Note: the PDK is modified. The flow below ran on ASAP7 with modified .lib files, in which the cells' delays, pin capacitances and power were randomly rescaled. The results are therefore not those of the original ASAP7. The other PDK files (.lef, .gds, wire RC) are unchanged.

File: src/rtl/bus_input_port_if.sv
// rtl/bus_input_port_if.sv - stream and bus signals of the SAP bus input port
// Define BUS_IN_PARITY_EN to add the ext_parity sideband.
interface bus_input_port_if;
  logic [15:0] ext_data;
  logic        ext_valid;
  logic        ext_ready;
  logic        in_read;
  logic [15:0] bus_out;
  logic        bus_drive;
`ifdef BUS_IN_PARITY_EN
  logic        ext_parity;

  modport master (
    output ext_data, ext_valid, ext_parity, in_read,
    input  ext_ready, bus_out, bus_drive
  );
  modport slave (
    input  ext_data, ext_valid, ext_parity, in_read,
    output ext_ready, bus_out, bus_drive
  );
`else
  modport master (
    output ext_data, ext_valid, in_read,
    input  ext_ready, bus_out, bus_drive
  );
  modport slave (
    input  ext_data, ext_valid, in_read,
    output ext_ready, bus_out, bus_drive
  );
`endif
endinterface

File: src/rtl/bus_input_port.sv
// rtl/bus_input_port.sv - FIFO-buffered external input port that drives the SAP bus
// Define BUS_IN_PARITY_EN to drop words failing even parity and flag parity_err_o.
module bus_input_port #(
  parameter int DEPTH = 4,
  parameter int AW    = 2
) (
  input  logic            clk_i,
  input  logic            rst_i,
  bus_input_port_if.slave bus_if,
  output logic            empty_o,
  output logic            full_o,
  output logic [AW:0]     count_o,
`ifdef BUS_IN_PARITY_EN
  output logic            parity_err_o,
`endif
  output logic            underflow_o
);

  logic [15:0] mem_q [DEPTH];
  logic [15:0] mem_d [DEPTH];
  logic [AW-1:0] wptr_q, wptr_d;
  logic [AW-1:0] rptr_q, rptr_d;
  logic [AW:0]   count_q, count_d;
  logic          underflow_q, underflow_d;

  logic accept;
  logic word_ok;
  logic wr_en;
  logic pop_en;

  assign full_o            = (count_q == (AW+1)'(DEPTH));
  assign empty_o           = (count_q == '0);
  assign count_o           = count_q;
  assign underflow_o       = underflow_q;
  assign bus_if.ext_ready  = !full_o;
  assign bus_if.bus_drive  = bus_if.in_read & !empty_o;
  // Forced to zero when not driving so the bus mux never sees X.
  assign bus_if.bus_out    = bus_if.bus_drive ? mem_q[rptr_q] : 16'h0000;

  assign accept = bus_if.ext_valid & bus_if.ext_ready;
  assign pop_en = bus_if.bus_drive;

`ifdef BUS_IN_PARITY_EN
  logic parity_err_q, parity_err_d;

  assign word_ok      = ~(^{bus_if.ext_data, bus_if.ext_parity});
  assign parity_err_o = parity_err_q;

  always_comb begin
    parity_err_d = parity_err_q;
    if (accept && !word_ok) parity_err_d = 1'b1;
  end

  always_ff @(posedge clk_i) begin
    if (rst_i) parity_err_q <= 1'b0;
    else       parity_err_q <= parity_err_d;
  end
`else
  assign word_ok = 1'b1;
`endif

  // Bad-parity words still complete the handshake; they are just not stored.
  assign wr_en = accept & word_ok;

  always_comb begin
    mem_d       = mem_q;
    wptr_d      = wptr_q;
    rptr_d      = rptr_q;
    count_d     = count_q;
    underflow_d = underflow_q;
    if (wr_en) begin
      mem_d[wptr_q] = bus_if.ext_data;
      wptr_d        = wptr_q + AW'(1);
    end
    if (pop_en) rptr_d = rptr_q + AW'(1);
    unique case ({wr_en, pop_en})
      2'b10:   count_d = count_q + (AW+1)'(1);
      2'b01:   count_d = count_q - (AW+1)'(1);
      default: count_d = count_q;
    endcase
    if (bus_if.in_read && empty_o) underflow_d = 1'b1;
  end

  always_ff @(posedge clk_i) begin
    if (rst_i) begin
      for (int i = 0; i < DEPTH; i++) mem_q[i] <= 16'h0000;
      wptr_q      <= '0;
      rptr_q      <= '0;
      count_q     <= '0;
      underflow_q <= 1'b0;
    end else begin
      mem_q       <= mem_d;
      wptr_q      <= wptr_d;
      rptr_q      <= rptr_d;
      count_q     <= count_d;
      underflow_q <= underflow_d;
    end
  end

endmodule

File: src/flat_wrapper.sv
// flat-port wrapper written by rule: the top's interface ports become plain ports
module bus_input_port_flat 
#(
  parameter int DEPTH = 4,
  parameter int AW    = 2
)
  (clk_i, rst_i, empty_o, full_o, count_o, underflow_o, bus_if_ext_data, bus_if_ext_valid, bus_if_in_read, bus_if_ext_ready, bus_if_bus_out, bus_if_bus_drive);
  bus_input_port_if bus_if_i ();
  input  logic clk_i;
  input  logic rst_i;
  output logic empty_o;
  output logic full_o;
  output logic [AW:0] count_o;
  output logic underflow_o;
  input wire logic [$bits(bus_if_i.ext_data)-1:0] bus_if_ext_data;
  input wire logic [$bits(bus_if_i.ext_valid)-1:0] bus_if_ext_valid;
  input wire logic [$bits(bus_if_i.in_read)-1:0] bus_if_in_read;
  output wire logic [$bits(bus_if_i.ext_ready)-1:0] bus_if_ext_ready;
  output wire logic [$bits(bus_if_i.bus_out)-1:0] bus_if_bus_out;
  output wire logic [$bits(bus_if_i.bus_drive)-1:0] bus_if_bus_drive;
  assign bus_if_i.ext_data = bus_if_ext_data;
  assign bus_if_i.ext_valid = bus_if_ext_valid;
  assign bus_if_i.in_read = bus_if_in_read;
  assign bus_if_ext_ready = bus_if_i.ext_ready;
  assign bus_if_bus_out = bus_if_i.bus_out;
  assign bus_if_bus_drive = bus_if_i.bus_drive;
  bus_input_port #(.DEPTH(DEPTH), .AW(AW)) u_core (.clk_i(clk_i), .rst_i(rst_i), .bus_if(bus_if_i), .empty_o(empty_o), .full_o(full_o), .count_o(count_o), .underflow_o(underflow_o));
endmodule
File: config.mk
export PLATFORM = asap7
export DESIGN_NAME = bus_input_port_flat
export DESIGN_NICKNAME = d
export VERILOG_FILES = /design/src/rtl/bus_input_port_if.sv /design/src/rtl/bus_input_port.sv /design/src/flat_wrapper.sv
export SDC_FILE = /design/constraint.sdc
export NUM_CORES = 1
export LEC_CHECK = 0
export ABC_AREA = 0
export ABC_CLOCK_PERIOD_IN_PS = 354
export BUFFER_PORTS_ARGS = -buffer_cell BUFx4_ASAP7_75t_R
export CAP_MARGIN = 20
export CORE_MARGIN = 1
export CORE_UTILIZATION = 40
export CORNER = TC
export CTS_BUF_LIST = BUFx16f_ASAP7_75t_R
export DETAILED_ROUTE_END_ITERATION = 10
export REMOVE_ABC_BUFFERS = 1
export SETUP_SLACK_MARGIN = 5.0
export SYNTH_ARGS = -nofsm -noshare
export SYNTH_HDL_FRONTEND = slang
export SYNTH_SLANG_ARGS = --single-unit
export TC_NLDM_LIB_FILES = /design/modified/asap7sc7p5t_AO_RVT_TT_nldm_211120.lib /design/modified/asap7sc7p5t_INVBUF_RVT_TT_nldm_220122.lib /design/modified/asap7sc7p5t_OA_RVT_TT_nldm_211120.lib /design/modified/asap7sc7p5t_SIMPLE_RVT_TT_nldm_211120.lib /design/modified/asap7sc7p5t_SEQ_RVT_TT_nldm_220123.lib
File: constraint.sdc
# times in ps, capacitances in fF
create_clock -name clk_i -period 354 [get_ports clk_i]
set_clock_uncertainty 10 [all_clocks]
set_input_delay 0 -clock clk_i [delete_from_list [all_inputs] [get_ports clk_i]]
set_output_delay 0 -clock clk_i [all_outputs]
set_load 1 [all_outputs]
File: asap7_excerpts/config.mk
# Excerpt of asap7/config.mk
# The design's config.mk overrides what is set with ?=.
export DONT_USE_CELLS          = *x1p*_ASAP7* *xp*_ASAP7*
export DONT_USE_CELLS          += SDF* ICG*
export IO_PLACER_H             ?= M4
export IO_PLACER_V             ?= M5
export MIN_ROUTING_LAYER       ?= M2
export MIN_CLK_ROUTING_LAYER   ?= M4
export MAX_ROUTING_LAYER       ?= M7
File: asap7_excerpts/tech.lef
# Excerpt of asap7/lef/asap7_tech_1x_201209.lef
LAYER M2
  TYPE ROUTING ;
  DIRECTION HORIZONTAL ;
  WIDTH 0.018 ;
  PITCH 0.045 0.036 ;
END M2
LAYER M3
  TYPE ROUTING ;
  DIRECTION VERTICAL ;
  PITCH 0.036 ;
  WIDTH 0.018 ;
END M3
LAYER M4
  TYPE ROUTING ;
  DIRECTION HORIZONTAL ;
  PITCH 0.048 ;
  WIDTH 0.024 ;
END M4
LAYER M5
  TYPE ROUTING ;
  DIRECTION VERTICAL ;
  PITCH 0.048 ;
  WIDTH 0.024 ;
END M5
LAYER M6
  TYPE ROUTING ;
  DIRECTION HORIZONTAL ;
  PITCH 0.064 ;
  WIDTH 0.032 ;
END M6
LAYER M7
  TYPE ROUTING ;
  DIRECTION VERTICAL ;
  PITCH 0.064 ;
  WIDTH 0.032 ;
  TYPE ROUTING ;
  DIRECTION VERTICAL ;
END M7
# Excerpt of asap7/lef/asap7sc7p5t_28_R_1x_220121a.lef
SITE asap7sc7p5t
  CLASS CORE ;
  SIZE 0.054 BY 0.270 ;
END asap7sc7p5t
File: asap7_excerpts/setRC.tcl
# Excerpt of asap7/setRC.tcl
# kohm/um and fF/um, for estimates until the routed wires are extracted.
set_layer_rc -layer M2 -resistance 4.62311E-02 -capacitance 1.84542E-01
set_layer_rc -layer M3 -resistance 3.63251E-02 -capacitance 1.53955E-01
set_layer_rc -layer M4 -resistance 2.03083E-02 -capacitance 1.89434E-01
set_layer_rc -layer M5 -resistance 1.93005E-02 -capacitance 1.71593E-01
set_layer_rc -layer M6 -resistance 1.18619E-02 -capacitance 1.76146E-01
set_layer_rc -layer M7 -resistance 1.25311E-02 -capacitance 1.47030E-01
set_wire_rc -signal -resistance 3.23151E-02 -capacitance 1.73323E-01
set_wire_rc -clock -resistance 5.13971E-02 -capacitance 1.44549E-01
File: asap7_excerpts/modified/cells.lib
/* modified .lib: these are not the original PDK's values */
/* An excerpt, not the whole library; the values are the modified ones that the flow read. Cells:
   for some kinds of gate, the type with the most instances after synthesis of the first run. Some
   cells of the worst setup path after layout of the first run are included. Delay tables are given
   for some arcs of that path, cut to the rows and columns near its slews and loads. Of an arc's
   conditions, only those that set its delay on the path are kept. The other tables are samples, cut
   to their first index points. All files have the units and conditions of the first. Everything
   else is left out. */
/* /design/modified/asap7sc7p5t_AO_RVT_TT_nldm_211120.lib (modified) */
library (asap7sc7p5t_AO_RVT_TT_nldm_211120) {
  delay_model : table_lookup;
  capacitive_load_unit (1,ff);
  leakage_power_unit : "1pW";
  time_unit : "1ps";
  voltage_unit : "1V";
  input_threshold_pct_fall : 50;
  input_threshold_pct_rise : 50;
  nom_voltage : 0.7;
  output_threshold_pct_fall : 50;
  output_threshold_pct_rise : 50;
  slew_lower_threshold_pct_fall : 10;
  slew_lower_threshold_pct_rise : 10;
  slew_upper_threshold_pct_fall : 90;
  slew_upper_threshold_pct_rise : 90;
  lu_table_template (delay_template_7x7_x1) {
    variable_1 : input_net_transition;
    variable_2 : total_output_net_capacitance;
  }
  cell (AO21x1_ASAP7_75t_R) {
    area : 0.08748;
    leakage_power () {
      value : 190.493;
    }
    pin (Y) {
      direction : output;
      function : "(A1 * A2) + (B)";
      timing () {
        related_pin : "A1";
        timing_sense : positive_unate;
        timing_type : combinational;
        cell_rise (delay_template_7x7_x1) {
          index_1 ("5, 10, 20");
          index_2 ("0.72, 1.44, 2.88");
          values ( \
            "13.6311, 16.3065, 21.1681", \
            "14.5368, 17.211, 22.068", \
            "16.2006, 18.8775, 23.7445" \
          );
        }
      }
    }
    pin (A1) {
      direction : input;
      capacitance : 0.489302;
    }
    pin (A2) {
      direction : input;
      capacitance : 0.501618;
    }
    pin (B) {
      direction : input;
      capacitance : 0.502249;
    }
  }
}
/* /design/modified/asap7sc7p5t_INVBUF_RVT_TT_nldm_220122.lib (modified) */
library (asap7sc7p5t_INVBUF_RVT_TT_nldm_211120) {
  lu_table_template (delay_template_7x7_x1) {
    variable_1 : input_net_transition;
    variable_2 : total_output_net_capacitance;
  }
  cell (BUFx2_ASAP7_75t_R) {
    area : 0.0729;
    leakage_power () {
      value : 210.096;
    }
    pin (Y) {
      direction : output;
      function : "A";
    }
    pin (A) {
      direction : input;
      capacitance : 0.432766;
    }
  }
  cell (BUFx4_ASAP7_75t_R) {
    area : 0.10206;
    pin (Y) {
      direction : output;
      function : "A";
      timing () {
        related_pin : "A";
        timing_sense : positive_unate;
        timing_type : combinational;
        cell_rise (delay_template_7x7_x1) {
          index_1 ("5, 10");
          index_2 ("2.88, 5.76, 11.52");
          values ( \
            "31.3615, 36.4102, 45.0239", \
            "33.5396, 38.8101, 47.3019" \
          );
        }
      }
    }
    pin (A) {
      direction : input;
      capacitance : 0.436388;
    }
  }
  cell (BUFx4f_ASAP7_75t_R) {
    area : 0.11664;
    pin (Y) {
      direction : output;
      function : "A";
      timing () {
        related_pin : "A";
        timing_sense : positive_unate;
        timing_type : combinational;
        cell_fall (delay_template_7x7_x1) {
          index_1 ("20, 40");
          index_2 ("23.04, 46.08");
          values ( \
            "53.8466, 78.8234", \
            "62.4497, 87.4113" \
          );
        }
      }
    }
    pin (A) {
      direction : input;
      capacitance : 0.813394;
    }
  }
  cell (INVx1_ASAP7_75t_R) {
    area : 0.04374;
    leakage_power () {
      value : 52.6936;
    }
    pin (Y) {
      direction : output;
      function : "!A";
      timing () {
        related_pin : "A";
        timing_sense : negative_unate;
        timing_type : combinational;
        cell_rise (delay_template_7x7_x1) {
          index_1 ("5, 10");
          index_2 ("0.72, 1.44");
          values ( \
            "8.9793, 12.7936", \
            "11.3092, 15.1007" \
          );
        }
      }
    }
    pin (A) {
      direction : input;
      capacitance : 0.477345;
    }
  }
}
/* /design/modified/asap7sc7p5t_OA_RVT_TT_nldm_211120.lib (modified) */
library (asap7sc7p5t_OA_RVT_TT_nldm_211120) {
  lu_table_template (delay_template_7x7_x1) {
    variable_1 : input_net_transition;
    variable_2 : total_output_net_capacitance;
  }
  power_lut_template (power_template_7x7_x1) {
    variable_1 : input_transition_time;
    variable_2 : total_output_net_capacitance;
  }
  cell (OA211x2_ASAP7_75t_R) {
    area : 0.11664;
    leakage_power () {
      value : 196.473;
    }
    pin (Y) {
      direction : output;
      function : "(A1 * B * C) + (A2 * B * C)";
      timing () {
        related_pin : "B";
        timing_sense : positive_unate;
        timing_type : combinational;
        when : "(A1 * !A2 * C)";
        cell_rise (delay_template_7x7_x1) {
          index_1 ("20, 40");
          index_2 ("1.44, 2.88");
          values ( \
            "27.8018, 31.5692", \
            "32.1004, 35.7984" \
          );
        }
      }
      internal_power () {
        related_pin : "C";
        when : "(!A1 * A2 * B)";
        rise_power (power_template_7x7_x1) {
          index_1 ("5, 10");
          index_2 ("1.44, 2.88");
          values ( \
            "0.182451, 0.188444", \
            "0.18054, 0.186668" \
          );
        }
      }
    }
    pin (A1) {
      direction : input;
      capacitance : 0.546663;
    }
    pin (A2) {
      direction : input;
      capacitance : 0.578937;
    }
    pin (B) {
      direction : input;
      capacitance : 0.441069;
    }
    pin (C) {
      direction : input;
      capacitance : 0.452988;
    }
  }
}
/* /design/modified/asap7sc7p5t_SIMPLE_RVT_TT_nldm_211120.lib (modified) */
library (asap7sc7p5t_SIMPLE_RVT_TT_nldm_211120) {
  lu_table_template (delay_template_7x7_x1) {
    variable_1 : input_net_transition;
    variable_2 : total_output_net_capacitance;
  }
  power_lut_template (power_template_7x7_x1) {
    variable_1 : input_transition_time;
    variable_2 : total_output_net_capacitance;
  }
  cell (AND3x1_ASAP7_75t_R) {
    area : 0.08748;
    leakage_power () {
      value : 130.988;
    }
    pin (Y) {
      direction : output;
      function : "(A * B * C)";
      timing () {
        related_pin : "A";
        timing_sense : positive_unate;
        timing_type : combinational;
        cell_rise (delay_template_7x7_x1) {
          index_1 ("5, 10");
          index_2 ("0.72, 1.44");
          values ( \
            "21.2461, 24.915", \
            "22.503, 26.2178" \
          );
        }
      }
    }
    pin (A) {
      direction : input;
      capacitance : 0.619243;
    }
    pin (B) {
      direction : input;
      capacitance : 0.580666;
    }
    pin (C) {
      direction : input;
      capacitance : 0.579904;
    }
  }
  cell (NAND2x1_ASAP7_75t_R) {
    area : 0.08748;
    leakage_power () {
      value : 106.746;
    }
    pin (Y) {
      direction : output;
      function : "(!A) + (!B)";
      timing () {
        related_pin : "A";
        timing_sense : negative_unate;
        timing_type : combinational;
        cell_rise (delay_template_7x7_x1) {
          index_1 ("20, 40, 80, 160");
          index_2 ("0.72, 1.44");
          values ( \
            "17.0108, 20.2549", \
            "23.038, 27.3459", \
            "31.5265, 37.6353", \
            "43.6679, 52.005" \
          );
        }
      }
      internal_power () {
        related_pin : "B";
        rise_power (power_template_7x7_x1) {
          index_1 ("5, 10, 20");
          index_2 ("0.72, 1.44");
          values ( \
            "0.14736, 0.153222", \
            "0.141563, 0.146156", \
            "0.135828, 0.139322" \
          );
        }
      }
    }
    pin (A) {
      direction : input;
      capacitance : 0.930772;
    }
    pin (B) {
      direction : input;
      capacitance : 0.930911;
    }
  }
  cell (NOR3x1_ASAP7_75t_R) {
    area : 0.16038;
    leakage_power () {
      value : 171.445;
    }
    pin (Y) {
      direction : output;
      function : "(!A * !B * !C)";
      timing () {
        related_pin : "A";
        timing_sense : negative_unate;
        timing_type : combinational;
        cell_rise (delay_template_7x7_x1) {
          index_1 ("5, 10, 20");
          index_2 ("0.72, 1.44, 2.88");
          values ( \
            "12.1873, 16.161, 23.8798", \
            "13.9784, 18.0623, 25.7238", \
            "17.1662, 21.8627, 29.5569" \
          );
        }
      }
    }
    pin (A) {
      direction : input;
      capacitance : 1.18426;
    }
    pin (B) {
      direction : input;
      capacitance : 1.15039;
    }
    pin (C) {
      direction : input;
      capacitance : 1.11168;
    }
  }
  cell (OR3x1_ASAP7_75t_R) {
    area : 0.08748;
    leakage_power () {
      value : 191.646;
    }
    pin (Y) {
      direction : output;
      function : "(A) + (B) + (C)";
      timing () {
        related_pin : "A";
        timing_sense : positive_unate;
        timing_type : combinational;
        cell_rise (delay_template_7x7_x1) {
          index_1 ("5, 10, 20");
          index_2 ("0.72, 1.44");
          values ( \
            "15.1674, 18.6561", \
            "17.0777, 20.5598", \
            "20.3552, 23.8457" \
          );
        }
      }
    }
    pin (A) {
      direction : input;
      capacitance : 0.479122;
    }
    pin (B) {
      direction : input;
      capacitance : 0.44798;
    }
    pin (C) {
      direction : input;
      capacitance : 0.448212;
    }
  }
  cell (XNOR2x2_ASAP7_75t_R) {
    area : 0.16038;
    leakage_power () {
      value : 321.69;
    }
    pin (Y) {
      direction : output;
      function : "(A * B) + (!A * !B)";
      timing () {
        related_pin : "A";
        timing_sense : positive_unate;
        timing_type : combinational;
        when : "B";
        cell_rise (delay_template_7x7_x1) {
          index_1 ("5, 10");
          index_2 ("1.44, 2.88, 5.76");
          values ( \
            "16.3112, 19.0639, 23.7913", \
            "17.1712, 19.9236, 24.6519" \
          );
        }
      }
    }
    pin (A) {
      direction : input;
      capacitance : 0.992108;
    }
    pin (B) {
      direction : input;
      capacitance : 0.959155;
    }
  }
}
/* /design/modified/asap7sc7p5t_SEQ_RVT_TT_nldm_220123.lib (modified) */
library (asap7sc7p5t_SEQ_RVT_TT_nldm_220123) {
  lu_table_template (delay_template_7x7) {
    variable_1 : input_net_transition;
    variable_2 : total_output_net_capacitance;
  }
  power_lut_template (passive_power_template_7x1) {
    variable_1 : input_transition_time;
  }
  cell (DFFHQNx1_ASAP7_75t_R) {
    area : 0.2916;
    leakage_power () {
      value : 287.171;
    }
    pin (QN) {
      direction : output;
      function : "IQN";
    }
    pin (CLK) {
      direction : input;
      capacitance : 0.50322;
      internal_power () {
        when : "(!D * !QN)";
        fall_power (passive_power_template_7x1) {
          index_1 ("5, 10, 20");
          values ( \
            "0.407424, 0.404988, 0.400799" \
          );
        }
      }
    }
    pin (D) {
      direction : input;
      capacitance : 0.592351;
    }
    ff (IQN,IQNN) {
      clocked_on : "CLK";
      next_state : "!D";
    }
  }
  cell (DFFHQNx3_ASAP7_75t_R) {
    area : 0.32076;
    pin (QN) {
      direction : output;
      function : "IQN";
      timing () {
        related_pin : "CLK";
        timing_sense : non_unate;
        timing_type : rising_edge;
        cell_fall (delay_template_7x7) {
          index_1 ("10, 20");
          index_2 ("1.44, 2.88");
          values ( \
            "88.2837, 94.7371", \
            "92.6395, 99.0974" \
          );
        }
      }
    }
    pin (CLK) {
      direction : input;
      capacitance : 0.503778;
    }
    pin (D) {
      direction : input;
      capacitance : 0.592201;
    }
    ff (IQN,IQNN) {
      clocked_on : "CLK";
      next_state : "!D";
    }
  }
}
# results with the modified .lib
; Yosys cells after proc, flatten, opt, wreduce, memory -nomap -nowiden
; Index checks and enable logic that the tools add are counted.
[totals]
reg_bits = 72
in_bits = 20
out_inout_bits = 24
elab_cells = 36
[op_classes]
add_sub_neg = 4
magnitude_cmp = 3
n_eq_ne = 3
n_mux = 8
bitwise = 4
n_reduce_logical = 6
[op_table]
columns = cell, n
row1 = $bwmux W64, 1
row2 = $mux W16, 4
row3 = $bmux W16 S2, 1
row4 = $demux W16 S2, 1
row5 = $ge A3 B3 Y1 const B, 2
row6 = $not A2 Y3, 2
row7 = $pmux W3 S2, 1
row8 = $add A2 B1 Y2 const B, 2
row9 = $add A3 B1 Y3 const B, 1
row10 = $eq A3 B3 Y1 const B, 1
row11 = $logic_not A3 Y1, 1
row12 = $lt A3 B1 Y1 const B, 1
row13 = $sub A3 B1 Y3 const B, 1
row14 = $and A1 B1 Y1, 2
row15 = $eq A2 B1 Y1 const B, 1
row16 = $eq A2 B2 Y1 const B, 1
row17 = $logic_and A1 B1 Y1, 2
row18 = $logic_not A1 Y1, 2
row19 = $reduce_bool A2 Y1, 1

; Logic depth before layout (Yosys ltp)
; Gate-level depths: netlist of the first run.
[depth]
depth_word = 6
depth_mapped = 7
ltp_nobuf = 4

; Worst setup path before layout of the first run
; OpenSTA, ideal clock, no wires.
[synth_timing]
path_kind = flip-flop to flip-flop
start = reg u_core.count_q[0] (netlist: u_core.count_o[0])
end = reg u_core.mem_q[34] (netlist name)
setup_time_ps = 26.0
t_arrival_ps = 242.6
required_time_ps = 318.0
setup_slack_ps = 75.3
path_stages_with_launch = 8
path_buffers = 3
period_less_slack_ps = 278.7
path_cell_list = DFFHQNx1 BUFx6f NAND2x2 OA211x2 BUFx12f NAND2x2 BUFx12f OA211x2
[synth_via]
elab_chain_cells = 3
[synth_lines]
columns = element, line
row1 = start: declaration, bus_input_port.sv:23  ; logic [AW:0] count_q, count_d;
row2 = start signal: assignment, bus_input_port.sv:95  ; count_q <= count_d;
row3 = $eq A3 B3 Y1, bus_input_port.sv:31  ; assign full_o = (count_q == (AW+1)'(DEPTH));
row4 = $logic_not A1 Y1, bus_input_port.sv:35  ; assign bus_if.ext_ready = !full_o;
row5 = $and A1 B1 Y1, bus_input_port.sv:40  ; assign accept = bus_if.ext_valid & bus_if.ext_ready;
row6 = end signal: assignment, bus_input_port.sv:92  ; mem_q <= mem_d;
row7 = end: declaration, bus_input_port.sv:19  ; logic [15:0] mem_q [DEPTH];
; Every way passes these cells.
; A chain may end at the register's enable or synchronous reset.

; Worst setup path in the final report of the first run
[layout_timing]
start = reg u_core.rptr_q[0]
end = out bus_if_bus_out[2]
[layout_via]
elab_chain_cells = 5
[layout_lines]
columns = element, line
row1 = start: declaration, bus_input_port.sv:22  ; logic [AW-1:0] rptr_q, rptr_d;
row2 = start signal: assignment, bus_input_port.sv:94  ; rptr_q <= rptr_d;
row3 = $not A2 Y3 (implied by the code), bus_input_port.sv:38  ; assign bus_if.bus_out = bus_if.bus_drive ? mem_q[rptr_q] : 16'h0000;
row4 = $bmux W16 S2, bus_input_port.sv:38
row5 = $mux W16 (implied by the code) (2 in a row), bus_input_port.sv:38
row6 = $mux W16, bus_input_port.sv:38
row7 = end: declaration, flat_wrapper.sv:19  ; output wire logic [$bits(bus_if_i.bus_out)-1:0] bus_if_bus_out;
; Every way passes these cells. The select of a mux whose other input is x is not followed.

; Use of the excerpt's cells after synthesis of the first run
[synth_cell_usage]
columns = cell_type, n, total_area_um2
row1 = OA211x2, 97, 11.314
row2 = NAND2x1, 81, 7.086
row3 = DFFHQNx1, 72, 20.995
row4 = INVx1, 41, 1.793
row5 = BUFx2, 21, 1.531
row6 = AO21x1, 18, 1.575
row7 = AND3x1, 7, 0.612
row8 = OR3x1, 5, 0.437
row9 = BUFx4f, 2, 0.233
row10 = NOR3x1, 1, 0.160
row11 = XNOR2x2, 1, 0.160
row12 = types not in the excerpt (15), 54, 6.517
row13 = all cells, 400, 52.415

; Cell delays on the worst setup path of the routed design of the first run
; Loads are pin plus wire capacitance. Wire resistance can move a delay away from a plain table lookup.
[layout_launch]
path_kind = flip-flop to output port
launch_clk_at_ps = 60.2
[layout_arcs]
columns = cell_type, pins, edges, wire_delay_in_ps, input_transition_ps, fanout, output_load_fF, arc_delay_ps
row1 = DFFHQNx3, CLK->QN, rise->fall, 0.0, 13.6, 2, 1.92, 92.0
row2 = BUFx4f, A->Y, fall->fall, 0.1, 37.1, 26, 23.46, 60.0
row3 = NAND2x1, A->Y, fall->rise, 2.3, 63.4, 1, 0.71, 27.9
row4 = OA211x2, B->Y, rise->rise, 0.1, 27.2, 1, 0.92, 28.0
row5 = OA21x2, A2->Y, rise->rise, 0.1, 12.2, 1, 0.92, 19.4
row6 = BUFx4, A->Y, rise->rise, 0.1, 9.4, 1, 1.27, 30.4
[layout_path_end]
t_arrival_ps = 320.5
required_time_ps = 344.0
setup_slack_ps = 23.5

# results with the modified .lib
==> reports/results.md, run 1 <==
| Metric | Value | Unit |
| --- | --- | --- |
| Max Freq | 3026 | MHz |
| Clock transition time at the flip-flop clock pins of the worst setup and hold paths | 14 | ps |
| Largest net degree at the start of global routing | 42 | - |
| Number of remaining DRC errors | 0 | - |
| Slew headroom | 0.5268 | - |
| Via density per instance | 6.756 | - |
| Max Root-Sink Buffers | 2 | - |
| Average detailed-routed wire length per instance | 1.823 | µm |
| Starting utilization of the core area | 0.4057 | - |
| Number of synthesized register bits | 72 | - |
| Type of destination of the critical path | output port | - |
| Total number of placement rows | 42 | - |
| Antenna diode count | 0 | - |
| Root Buffer | BUFx16f_ASAP7_75t_R | - |
| DIE HEIGHT | 13.45 | µm |
| Fraction of final layout cells sized beyond drive strength 1 | 0.5063 | - |
| IO Count | 44 | - |
| Worst-case vdd ir drop | 0.003253 | V |
| Number of warnings reported in the yosys synthesis log | 1 | - |
| Crit-path leading delay family | flip-flops | - |
| Startpoint of the most critical register-to-register path | u_core.count_o[1] | - |
| Leftover overflow at the end of global routing | 0 | - |
| Die area | 180.8 | µm² |
| Worst-case setup slack after placement | 54.97 | ps |
| Fin cells | 558 | - |
| Cell type of the slowest stage on the worst timing path | DFFHQNx3_ASAP7_75t_R | - |
| Setup repair after global routing missed its margin | false | - |
| Tmin final | 330.5 | ps |
| Crit path launch | u_core.rptr_q[0] | - |
| Arrival time reported for the critical path endpoint | 321 | ps |
| Global-route wire length before repair | 1.658 | mm |
| Worst path cell trace | BUFx4f -> NAND2x1 -> OA211x2 -> OA21x2 -> BUFx4 | - |
| Worst Path Class, Setup | reg -> out | - |
| Final max-slew violation count | 0 | - |
| Cell area after synthesis | 52.42 | µm² |
| Remaining antenna violation count | 0 | - |
| Via count of the first global-routing pass | 3586 | - |
| Count of unique library cells instantiated by Yosys | 26 | - |
| Buffering stage count on the worst path with inverters included | 2 | - |
| Max Fanout on Critical Path | 26 | - |
| TritonCTS clock tree | built | - |
| Placed cells | 501 | - |
| H-tree levels | 3 | - |
| Core region area | 129.2 | µm² |
| Final count of negative-setup-slack endpoints | 0 | - |
| Instance count of the mapped netlist | 400 | - |
| Starting DRT DRC Count | 109 | - |
| Hold wc startpoint | bus_if_in_read | - |
| Final weighted congestion in routability-driven placement | 0.5224 | - |
| Sequential-to-total area share from yosys stat | 0.4006 | - |
| Number of sinks on the clock net | 72 | - |
| Half-perimeter wire length after detailed placement | 635.3 | µm |
| Maximum Capacitance Violations | 0 | - |
| Least-Margin Pin Slew | 151.4 | ps |
| Via count | 3770 | - |
| Post-Route Setup TNS | 0 | ps |
| Worst path required time | 344 | ps |
| Leakage power of the design | 82.91 | nW |
| Final cycle utilization of the critical path | 0.9337 | - |
| Nets | 489 | - |
| Largest stage delay on the critical path | 92 | ps |
| Final core occ | 0.4882 | - |
| Filler cell count in the final layout | 695 | - |
| Number of buffers added by the clock tree synthesis step | 9 | - |
| Die X | 13.45 | µm |
| Mapped Avg Cell Area | 0.1310 | µm² |
| Run status | finished clean | - |
| Clock latency at the later pin of the worst-skew pair | 60 | ps |
| Final Worst Setup Slack | 23.48 | ps |
| Area grow syn2layout | 20.33 | % |
| Overall track demand over capacity in global routing | 0.07251 | - |
| Final Hold Vio Count | 0 | - |
| Path category of the worst min-delay check | in -> reg | - |
| Kind of start point of the critical path | flop | - |
| Port Buffers | 43 | - |
| Power per cell area | 9473 | nW/µm² |
| Final WL | 1.017 | mm |
| Iteration count of the initial detailed-routing pass | 4 | - |
[timing repair]
action                                  4_1_cts  5_1_grt
hold endpoints to repair                     72        0
endpoints found under the setup margin       16        3
hold buffers                                 38        0
resized for setup                             2        1
setup buffers                                 3        0
[synth_stat cells (all sizes together)]
library cell	number	area, µm²
AO21	18	1.575
NOR3	1	0.1604
OAI21	4	0.4666
AO211	2	0.4666
AOI22	1	0.1458
AND3	7	0.6124
OA211	97	11.31
OR3	5	0.4374
XOR2	1	0.1604
OR2	2	0.1750
NOR2	2	0.2333
OA21	17	1.735
DFFHQN	72	21.00
INV	42	1.866
AOI21	3	0.3499
NAND2	83	7.377
XNOR2	1	0.1604
AND2	3	0.2624
BUF	39	3.922
[through the flow]
step                cell area [µm²]  power [mW]  hold WS (ps)
floorplan                     48.49      0.2839        -19.26
global placement              56.75      0.3136         19.49
detailed placement            56.75      0.3142         19.40
CTS                           63.04      0.6027        0.8064
global route                  63.07      0.6190         1.691
finish                        63.07      0.5975         2.843
[flip-flops by register name, summed over array words and instances, names as in the netlist]
register            flops
u_core.count_o          3
u_core.mem_q           64
u_core.rptr_q           2
u_core.underflow_o      1
u_core.wptr_q           2
[layout make-up]
cell class                 count  area, µm²  area share
timing repair buffer          97      8.821      0.1399
sequential                    72      21.05      0.3338
clock inverter                 7     0.3499    0.005548
inverter                      42      1.881     0.02982
multi-input combinational    247      25.63      0.4064
clock buffer                   9      2.887     0.04577
tap                           84      2.449     0.03883
[cells in the final DEF (no fill, tap or decap), types with 2 or more instances in the layout]
cell / netlist / layout
OA21x2_ASAP7_75t_R: 17 / 17
BUFx6f_ASAP7_75t_R: 4 / 4
AO21x1_ASAP7_75t_R: 18 / 18
BUFx16f_ASAP7_75t_R: 0 / 9
AO211x2_ASAP7_75t_R: 2 / 2
INVx2_ASAP7_75t_R: 0 / 4
BUFx3_ASAP7_75t_R: 9 / 11
BUFx2_ASAP7_75t_R: 21 / 38
OR2x2_ASAP7_75t_R: 2 / 2
DFFHQNx2_ASAP7_75t_R: 0 / 2
NAND2x2_ASAP7_75t_R: 2 / 2
OA211x2_ASAP7_75t_R: 97 / 97
AND2x2_ASAP7_75t_R: 3 / 3
OAI21x1_ASAP7_75t_R: 4 / 4
NAND2x1_ASAP7_75t_R: 81 / 81
AOI21x1_ASAP7_75t_R: 3 / 3
INVx1_ASAP7_75t_R: 41 / 44
OR3x1_ASAP7_75t_R: 5 / 5
DFFHQNx1_ASAP7_75t_R: 72 / 69
AND3x1_ASAP7_75t_R: 7 / 7
BUFx4_ASAP7_75t_R: 0 / 43
[path summary, 6_finish.rpt]
path,end,slack (ps),depth (start not counted)
max,bus_if_bus_out[2],23,5
min,u_core.underflow_o,3,4
max reg2reg,u_core.mem_q[13],56,5
min reg2reg,u_core.underflow_o,80,3
[worst register-to-register path: cells and delay by family (launching register included)]
kind	cells	stage delay, ps
AOI/OAI and AO/OA	2	86
buffers and inverters	1	42
DFF	1	78
and+or+nand+nor	2	64
[kinds of logic (layout without fill, tap and decap cells)]
| logic type | Yosys count | after routing | synth area share |
|---|---|---|---|
| compound gates | 142 | 142 | 0.3063 |
| simple gates | 103 | 103 | 0.1766 |
| buf+inv | 81 | 155 | 0.1104 |
| flops | 72 | 72 | 0.4006 |
| xor+xnor | 2 | 2 | 0.006120 |
[routing by layer]
metal,global-route usage,wire length [µm]
M7,0,0
M6,0,0
M5,0.02158,29
M4,0.03328,80
M3,0.1412,485
M2,0.1587,422
[power by group]
group	switching [mW]	internal (mW)	total (mW)	leakage (nW)
logic	0.0580	0.0640	0.122	55.3
registers	0.00838	0.187	0.195	20.3
clock network	0.0973	0.183	0.280	7.35
Note: power is estimated with default switching activity, not from simulation.
==> run 2: changes to the inputs <==
--- a/config.mk
+++ b/config.mk
@@ -5,7 +5,7 @@
 export SDC_FILE = /design/constraint.sdc
 export NUM_CORES = 1
 export LEC_CHECK = 0
-export ABC_AREA = 0
+export ABC_AREA = 1
 export ABC_CLOCK_PERIOD_IN_PS = 354
 export BUFFER_PORTS_ARGS = -buffer_cell BUFx4_ASAP7_75t_R
 export CAP_MARGIN = 20
# results with the modified .lib
==> run 2 against run 1 <==
  * The run now ends with hold timing unresolved
  * Via count increased by 10%
  * Register-to-register slack got worse by 33 ps
  * Non-clock buffer count increased by 2
  * Critical endpoint is now u_core.mem_q[30]
==> reports/results.md, run 2 <==
| Metric | Value | Unit |
| --- | --- | --- |
| Number of buffers added by the clock tree synthesis step | 9 | - |
| Min Hold Slack | -0.4476 | ps |
| Total number of placement rows | 44 | - |
| Number of warnings reported in the yosys synthesis log | 1 | - |
| Leading cell types in the layout, fill and taps excluded | AOI21x1_ASAP7_75t_R, DFFHQNx1_ASAP7_75t_R, INVx1_ASAP7_75t_R | - |
| Hold wc startpoint | bus_if_ext_data[9] | - |
| Antenna diode count | 0 | - |
| Leading cell type by number of instances after synthesis | AOI21x1_ASAP7_75t_R | - |
| Worst Path Class, Setup | reg -> reg | - |
| Overall track demand over capacity in global routing | 0.07685 | - |
| Startpoint of the most critical register-to-register path | u_core.count_o[0] | - |
| Largest Register | u_core.mem_q | - |
| Via count of the first global-routing pass | 3912 | - |
| Remaining antenna violation count | 0 | - |
| Nets | 540 | - |
| Mapped Avg Cell Area | 0.1314 | µm² |
| Area share of the largest cell type after synthesis | 0.3567 | - |
| Violated checks | hold timing | - |
| Global-route wire length before repair | 1.912 | mm |
| Buffering stage count on the worst path with inverters included | 4 | - |
| Die X | 14.13 | µm |
| Core region area | 143.7 | µm² |
| Half-perimeter wire length after detailed placement | 766.4 | µm |
| H-tree levels | 3 | - |
| Post-Route Setup TNS | 0 | ps |
| Type of destination of the critical path | flop | - |
| Endpoint of the worst register-to-register path | u_core.mem_q[30] | - |
| Final count of negative-setup-slack endpoints | 0 | - |
| Crit-path leading delay family | buffers and inverters | - |
| Sequential-to-total area share from yosys stat | 0.3567 | - |
| Most common library cells after synthesis | AOI21x1_ASAP7_75t_R, DFFHQNx1_ASAP7_75t_R, AO21x1_ASAP7_75t_R, INVx1_ASAP7_75t_R, AOI211x1_ASAP7_75t_R | - |
| Area grow syn2layout | 19.27 | % |
| Port Buffers | 43 | - |
| Count of unique library cells instantiated by Yosys | 25 | - |
| Number of remaining DRC errors | 0 | - |
| DIE HEIGHT | 14.13 | µm |
| Fin cells | 613 | - |
| Max Freq | 3015 | MHz |
| Final Hold Vio Count | 2 | - |
| Cell area reported after detailed placement | 63.13 | µm² |
| Average detailed-routed wire length per instance | 1.949 | µm |
| Main area contributors after synthesis | DFFHQNx1_ASAP7_75t_R, AOI21x1_ASAP7_75t_R, AOI211x1_ASAP7_75t_R | - |
| Path category of the worst min-delay check | in -> reg | - |
| Number of sinks on the clock net | 72 | - |
| Fraction of final layout cells sized beyond drive strength 1 | 0.2933 | - |
| Worst-case vdd ir drop | 0.003025 | V |
| Final WL | 1.195 | mm |
| Iteration count of the initial detailed-routing pass | 5 | - |
| Cell area after synthesis | 58.86 | µm² |
| Slew headroom | 0.6406 | - |
| Leakage power of the design | 88.79 | nW |
| Final max-slew violation count | 0 | - |
| Largest net degree at the start of global routing | 46 | - |
| Via count | 4164 | - |
| Synth Flop Type | DFFHQNx1_ASAP7_75t_R | - |
| Starting utilization of the core area | 0.4096 | - |
| Cell type of the slowest stage on the worst timing path | DFFHQNx1_ASAP7_75t_R | - |
| Clock latency at the later pin of the worst-skew pair | 60 | ps |
| Root Buffer | BUFx16f_ASAP7_75t_R | - |
| Number of synthesized register bits | 72 | - |
| Cell area after layout | 70.20 | µm² |
| Instance count of the mapped netlist | 448 | - |
| Arrival time reported for the critical path endpoint | 366 | ps |
| Worst path cell trace | BUFx3 -> NAND2x2 -> OAI21x1 -> INVx6 -> BUFx6f -> AO21x1 -> AOI21x1 -> BUFx2 | - |
| Max Root-Sink Buffers | 2 | - |
| Worst path required time | 388 | ps |
| Run status | finished, violations left | - |
| Tmin final | 331.6 | ps |
| Worst Reg-to-Reg Cells | 8 | - |
| Via density per instance | 6.793 | - |
| Final cycle utilization of the critical path | 0.9368 | - |
| Largest stage delay on the critical path | 71 | ps |
| Maximum Capacitance Violations | 0 | - |
| Clock transition time at the flip-flop clock pins of the worst setup and hold paths | 14 | ps |
| Max Fanout on Critical Path | 34 | - |
| Leftover overflow at the end of global routing | 0 | - |
| Final weighted congestion in routability-driven placement | 0.5273 | - |
| IO Count | 44 | - |
| Least-Margin Pin Slew | 115.0 | ps |
| Kind of start point of the critical path | flop | - |
| Most common cell after layout, fill and taps aside | AOI21x1_ASAP7_75t_R | - |
| Capture point of the critical path | u_core.mem_q[30] | - |
| Number of flip-flops in the largest register | 64 | - |
| Worst path depth | 8 | - |
| Placed cells | 553 | - |
| Fraction of registers with async set or reset after synthesis | 0 | - |
| Die area | 199.7 | µm² |
| Crit path launch | u_core.count_o[0] | - |
| Power per cell area | 9733 | nW/µm² |
| Starting DRT DRC Count | 48 | - |
| Setup repair after global routing missed its margin | false | - |
| Register-to-register path setup slack | 22 | ps |
| Leading area contributor after synthesis | DFFHQNx1_ASAP7_75t_R | - |
| TritonCTS clock tree | built | - |
==> run 2: cell families after synthesis <==
group,share of synthesized area
XOR/XNOR,0.002725
AND/OR/NAND/NOR,0.09512
flip-flops,0.3567
AO/OA/AOI/OAI,0.4298
buffers and inverters,0.1157
==> run 2: area by class of cell <==
class	instances	area, µm²
clock inverters	5	0.2624
flip-flops and latches	72	21.02
clock buffers	11	3.528
repair buffers	99	8.908
fillers	749	73.50
well taps	88	2.566
multi-input cells	275	31.06
inverters	63	2.858
==> run 2: metrics by stage <==
stage / setup WS, ps / utilization / power, mW
final: 22.38 / 0.4885 / 0.6833
after global routing: 10.81 / 0.4885 / 0.7050
after CTS: 9.736 / 0.4884 / 0.6879
after detailed placement: 45.51 / 0.4393 / 0.3566
after global placement: 48.93 / 0.4393 / 0.3554
after floorplan: -135.9 / - / 0.3037
==> run 2: worst min path at each step <==
stage	endpoint	slack (ps)	cells past startpoint
finish	u_core.mem_q[41]	-0.4	4
global route	u_core.mem_q[19]	0.6	4
floorplan	u_core.mem_q[0]	-19	1
CTS	u_core.mem_q[41]	0.2	4
global placement	u_core.mem_q[1]	30	3
detailed placement	u_core.mem_q[6]	31	3
==> run 2: worst min-delay path: stages <==
cell	delay, ps
BUFx2_ASAP7_75t_R	19
BUFx4_ASAP7_75t_R	33
INVx1_ASAP7_75t_R	19
AOI211x1_ASAP7_75t_R	17
==> run 2: per-layer routing <==
metal	part of all wire	track usage	vias to the layer above	routed length, µm
M1	-	-	1659	-
M6	0	0	0	0
M4	0.069	0.01700	39	82
M3	0.51	0.1610	175	604
M7	0	0	-	0
M5	0.029	0.02408	0	35
M2	0.39	0.1696	2291	472
==> run 2: power by group <==
part	leakage [nW]	internal (mW)	switching, mW	total [mW]
Clock	8.88	0.222	0.101	0.323
Sequential	20.1	0.189	0.00571	0.194
Combinational	59.8	0.0709	0.0947	0.166
Total	88.8	0.482	0.201	0.683
==> run 2: timing repair <==
| action | in CTS | in global routing |
|---|---|---|
| hold buffers | 42 | 0 |
| gates resized for setup | 2 | 1 |
| endpoints found under the setup margin | 12 | 12 |
| endpoints found under the hold margin | 69 | 0 |
| setup buffers | 2 | 0 |
==> run 3: changes to the inputs <==
--- a/config.mk
+++ b/config.mk
@@ -10,10 +10,11 @@
 export BUFFER_PORTS_ARGS = -buffer_cell BUFx4_ASAP7_75t_R
 export CAP_MARGIN = 20
 export CORE_MARGIN = 1
-export CORE_UTILIZATION = 40
+export CORE_UTILIZATION = 48
 export CORNER = TC
 export CTS_BUF_LIST = BUFx16f_ASAP7_75t_R
 export DETAILED_ROUTE_END_ITERATION = 10
+export PLACE_DENSITY = 0.69
 export REMOVE_ABC_BUFFERS = 1
 export SETUP_SLACK_MARGIN = 5.0
 export SYNTH_ARGS = -nofsm -noshare
# results with the modified .lib
==> run 3 against run 2 <==
  * The flow now finishes without violations
  * Critical path depth fell by 3
  * Design area is 0.15% lower
  * Wire length decreased by 2.0%
  * Worst hold slack gained 1.7 ps
  * Combinational power decreased by 3%
  * Flip-flop and latch count is the same
  * Die area is 14% lower
  * Utilization is 10 points higher
  * Via count fell by 0.91%
  * Worst setup slack got worse by 4.1 ps
  * Register-to-register slack better by 11 ps
  * Final cell count down 0.82%
==> reports/results.md, run 3 (synthesized netlist as in run 2, its figures left out) <==
| Metric | Value | Unit |
| --- | --- | --- |
| Run status | finished clean | - |
| Via count | 4126 | - |
| Core region area | 119.0 | µm² |
| Leakage power of the design | 89.11 | nW |
| Starting utilization of the core area | 0.4947 | - |
| TritonCTS clock tree | built | - |
| Max Freq | 2979 | MHz |
| Max Fanout on Critical Path | 45 | - |
| Leading cell types in the layout, fill and taps excluded | AOI21x1_ASAP7_75t_R, DFFHQNx1_ASAP7_75t_R, INVx1_ASAP7_75t_R, AO21x1_ASAP7_75t_R, BUFx4_ASAP7_75t_R | - |
| Via density per instance | 6.786 | - |
| Cell area after layout | 70.10 | µm² |
| Arrival time reported for the critical path endpoint | 326 | ps |
| Starting DRT DRC Count | 73 | - |
| Worst path cell trace | BUFx5 -> NOR2x1 -> AO21x1 -> AO22x1 -> BUFx4 | - |
| Kind of start point of the critical path | flop | - |
| M4 routed wirelength | 95 | µm |
| Overall track demand over capacity in global routing | 0.08800 | - |
| Setup repair after global routing missed its margin | false | - |
| Cell area reported after detailed placement | 62.99 | µm² |
| Root Buffer | BUFx16f_ASAP7_75t_R | - |
| Clock latency at the later pin of the worst-skew pair | 60 | ps |
| Final count of negative-setup-slack endpoints | 0 | - |
| DIE HEIGHT | 13.07 | µm |
| Number of remaining DRC errors | 0 | - |
| Global-route wire length before repair | 1.872 | mm |
| Number of flip-flops in the largest register | 64 | - |
| Clock transition time at the flip-flop clock pins of the worst setup and hold paths | 14 | ps |
| Area grow syn2layout | 19.10 | % |
| Tmin final | 335.7 | ps |
| Path category of the worst min-delay check | in -> reg | - |
| Type of destination of the critical path | output port | - |
| Largest net degree at the start of global routing | 46 | - |
| Final WL | 1.171 | mm |
| Final core occ | 0.5892 | - |
| M2 Routed Length | 439 | µm |
| H-tree levels | 3 | - |
| Final cycle utilization of the critical path | 0.9484 | - |
| Final Hold Vio Count | 0 | - |
| Leftover overflow at the end of global routing | 0 | - |
| Remaining antenna violation count | 0 | - |
| Max Root-Sink Buffers | 2 | - |
| Largest Register | u_core.mem_q | - |
| Average detailed-routed wire length per instance | 1.926 | µm |
| Total number of placement rows | 40 | - |
| Cell type of the slowest stage on the worst timing path | DFFHQNx2_ASAP7_75t_R | - |
| Filler cell count in the final layout | 620 | - |
| Slew headroom | 0.5565 | - |
| Maximum Capacitance Violations | 0 | - |
| Routed length on M3 | 596 | µm |
| Port Buffers | 43 | - |
| Final max-slew violation count | 0 | - |
| Nets | 543 | - |
| Overall power consumption | 0.6826 | mW |
| Number of sinks on the clock net | 72 | - |
| Worst path required time | 344 | ps |
| Largest stage delay on the critical path | 75 | ps |
| Iteration count of the initial detailed-routing pass | 4 | - |
| Least-Margin Pin Slew | 141.9 | ps |
| Worst Path Class, Setup | reg -> out | - |
| Final weighted congestion in routability-driven placement | 0.5146 | - |
| Die X | 13.07 | µm |
| Half-perimeter wire length after detailed placement | 743.4 | µm |
| Worst-case vdd ir drop | 0.005066 | V |
| Via count of the first global-routing pass | 3997 | - |
| Fraction of final layout cells sized beyond drive strength 1 | 0.2992 | - |
| Power per cell area | 9737 | nW/µm² |
| IO Count | 44 | - |
| Number of buffers added by the clock tree synthesis step | 9 | - |
| Die area | 170.9 | µm² |
| Antenna diode count | 0 | - |
| Most common cell after layout, fill and taps aside | AOI21x1_ASAP7_75t_R | - |
run 3: changes by cell type in the layout (fill, tap and decap cells not counted):
cell / change
BUFx5_ASAP7_75t_R: +1
INVx2_ASAP7_75t_R: +1
INVx1_ASAP7_75t_R: -1
BUFx3_ASAP7_75t_R: +5
BUFx6f_ASAP7_75t_R: -3
run 3: final cells by class:
| cell class | instances | area, µm² | area share |
|---|---|---|---|
| clock buffer | 11 | 3.528 | 0.05033 |
| clock inverter | 5 | 0.2624 | 0.003744 |
| inverter | 63 | 2.872 | 0.04097 |
| multi-input combinational | 275 | 31.06 | 0.4430 |
| sequential | 72 | 21.02 | 0.2999 |
| tap | 80 | 2.333 | 0.03328 |
| timing repair buffer | 102 | 9.025 | 0.1287 |
run 3: worst paths after layout:
check	start	to	slack, ps	cells past startpoint
min reg2reg	u_core.mem_q[34]	u_core.mem_q[34]	61	2
max	u_core.rptr_q[1]	bus_if_bus_out[0]	18	5
min	bus_if_ext_data[5]	u_core.mem_q[53]	1	4
max reg2reg	u_core.count_o[1]	u_core.mem_q[3]	33	7
run 3: worst max-delay path, delay by kind of cell, from the launching register on:
kind	cells	cell delay (ps)
flops	1	75
simple gates	1	35
buf+inv	2	105
compound gates	2	42
run 3: metrics by stage:
stage | setup slack [ps] | cells | hold slack, ps | TNS, ps
after detailed placement | 39.21 | 548 | 30.44 | 0
final | 18.28 | 608 | 1.255 | 0
after global placement | 44.43 | 548 | 29.91 | 0
after floorplan | -135.9 | 410 | -19.26 | -2044
after CTS | 8.131 | 606 | 0.9085 | 0
after global routing | 7.227 | 608 | 0.2289 | 0
run 3: what timing repair did:
action / 4_1_cts / 5_1_grt
pin swaps: 0 / 0
endpoints found under the hold margin: 70 / 0
endpoints found under the setup margin: 16 / 12
resized for setup: 5 / 2
hold buffers: 42 / 0
setup buffers: 0 / 2
run 3: routing by layer:
metal	share of wire	global-route usage	up-vias
M7	0	0	-
M6	0	0	0
M5	0.034	0.02705	0
M4	0.081	0.02571	37
M3	0.51	0.1811	179
M2	0.37	0.1944	2245
M1	-	-	1665
run 3: report_power, final:
part	switching [mW]	total (mW)	internal [mW]	leakage, nW
Clock	0.102	0.324	0.222	8.88
Sequential	0.00817	0.197	0.189	20.1
Combinational	0.0919	0.161	0.0694	60.1
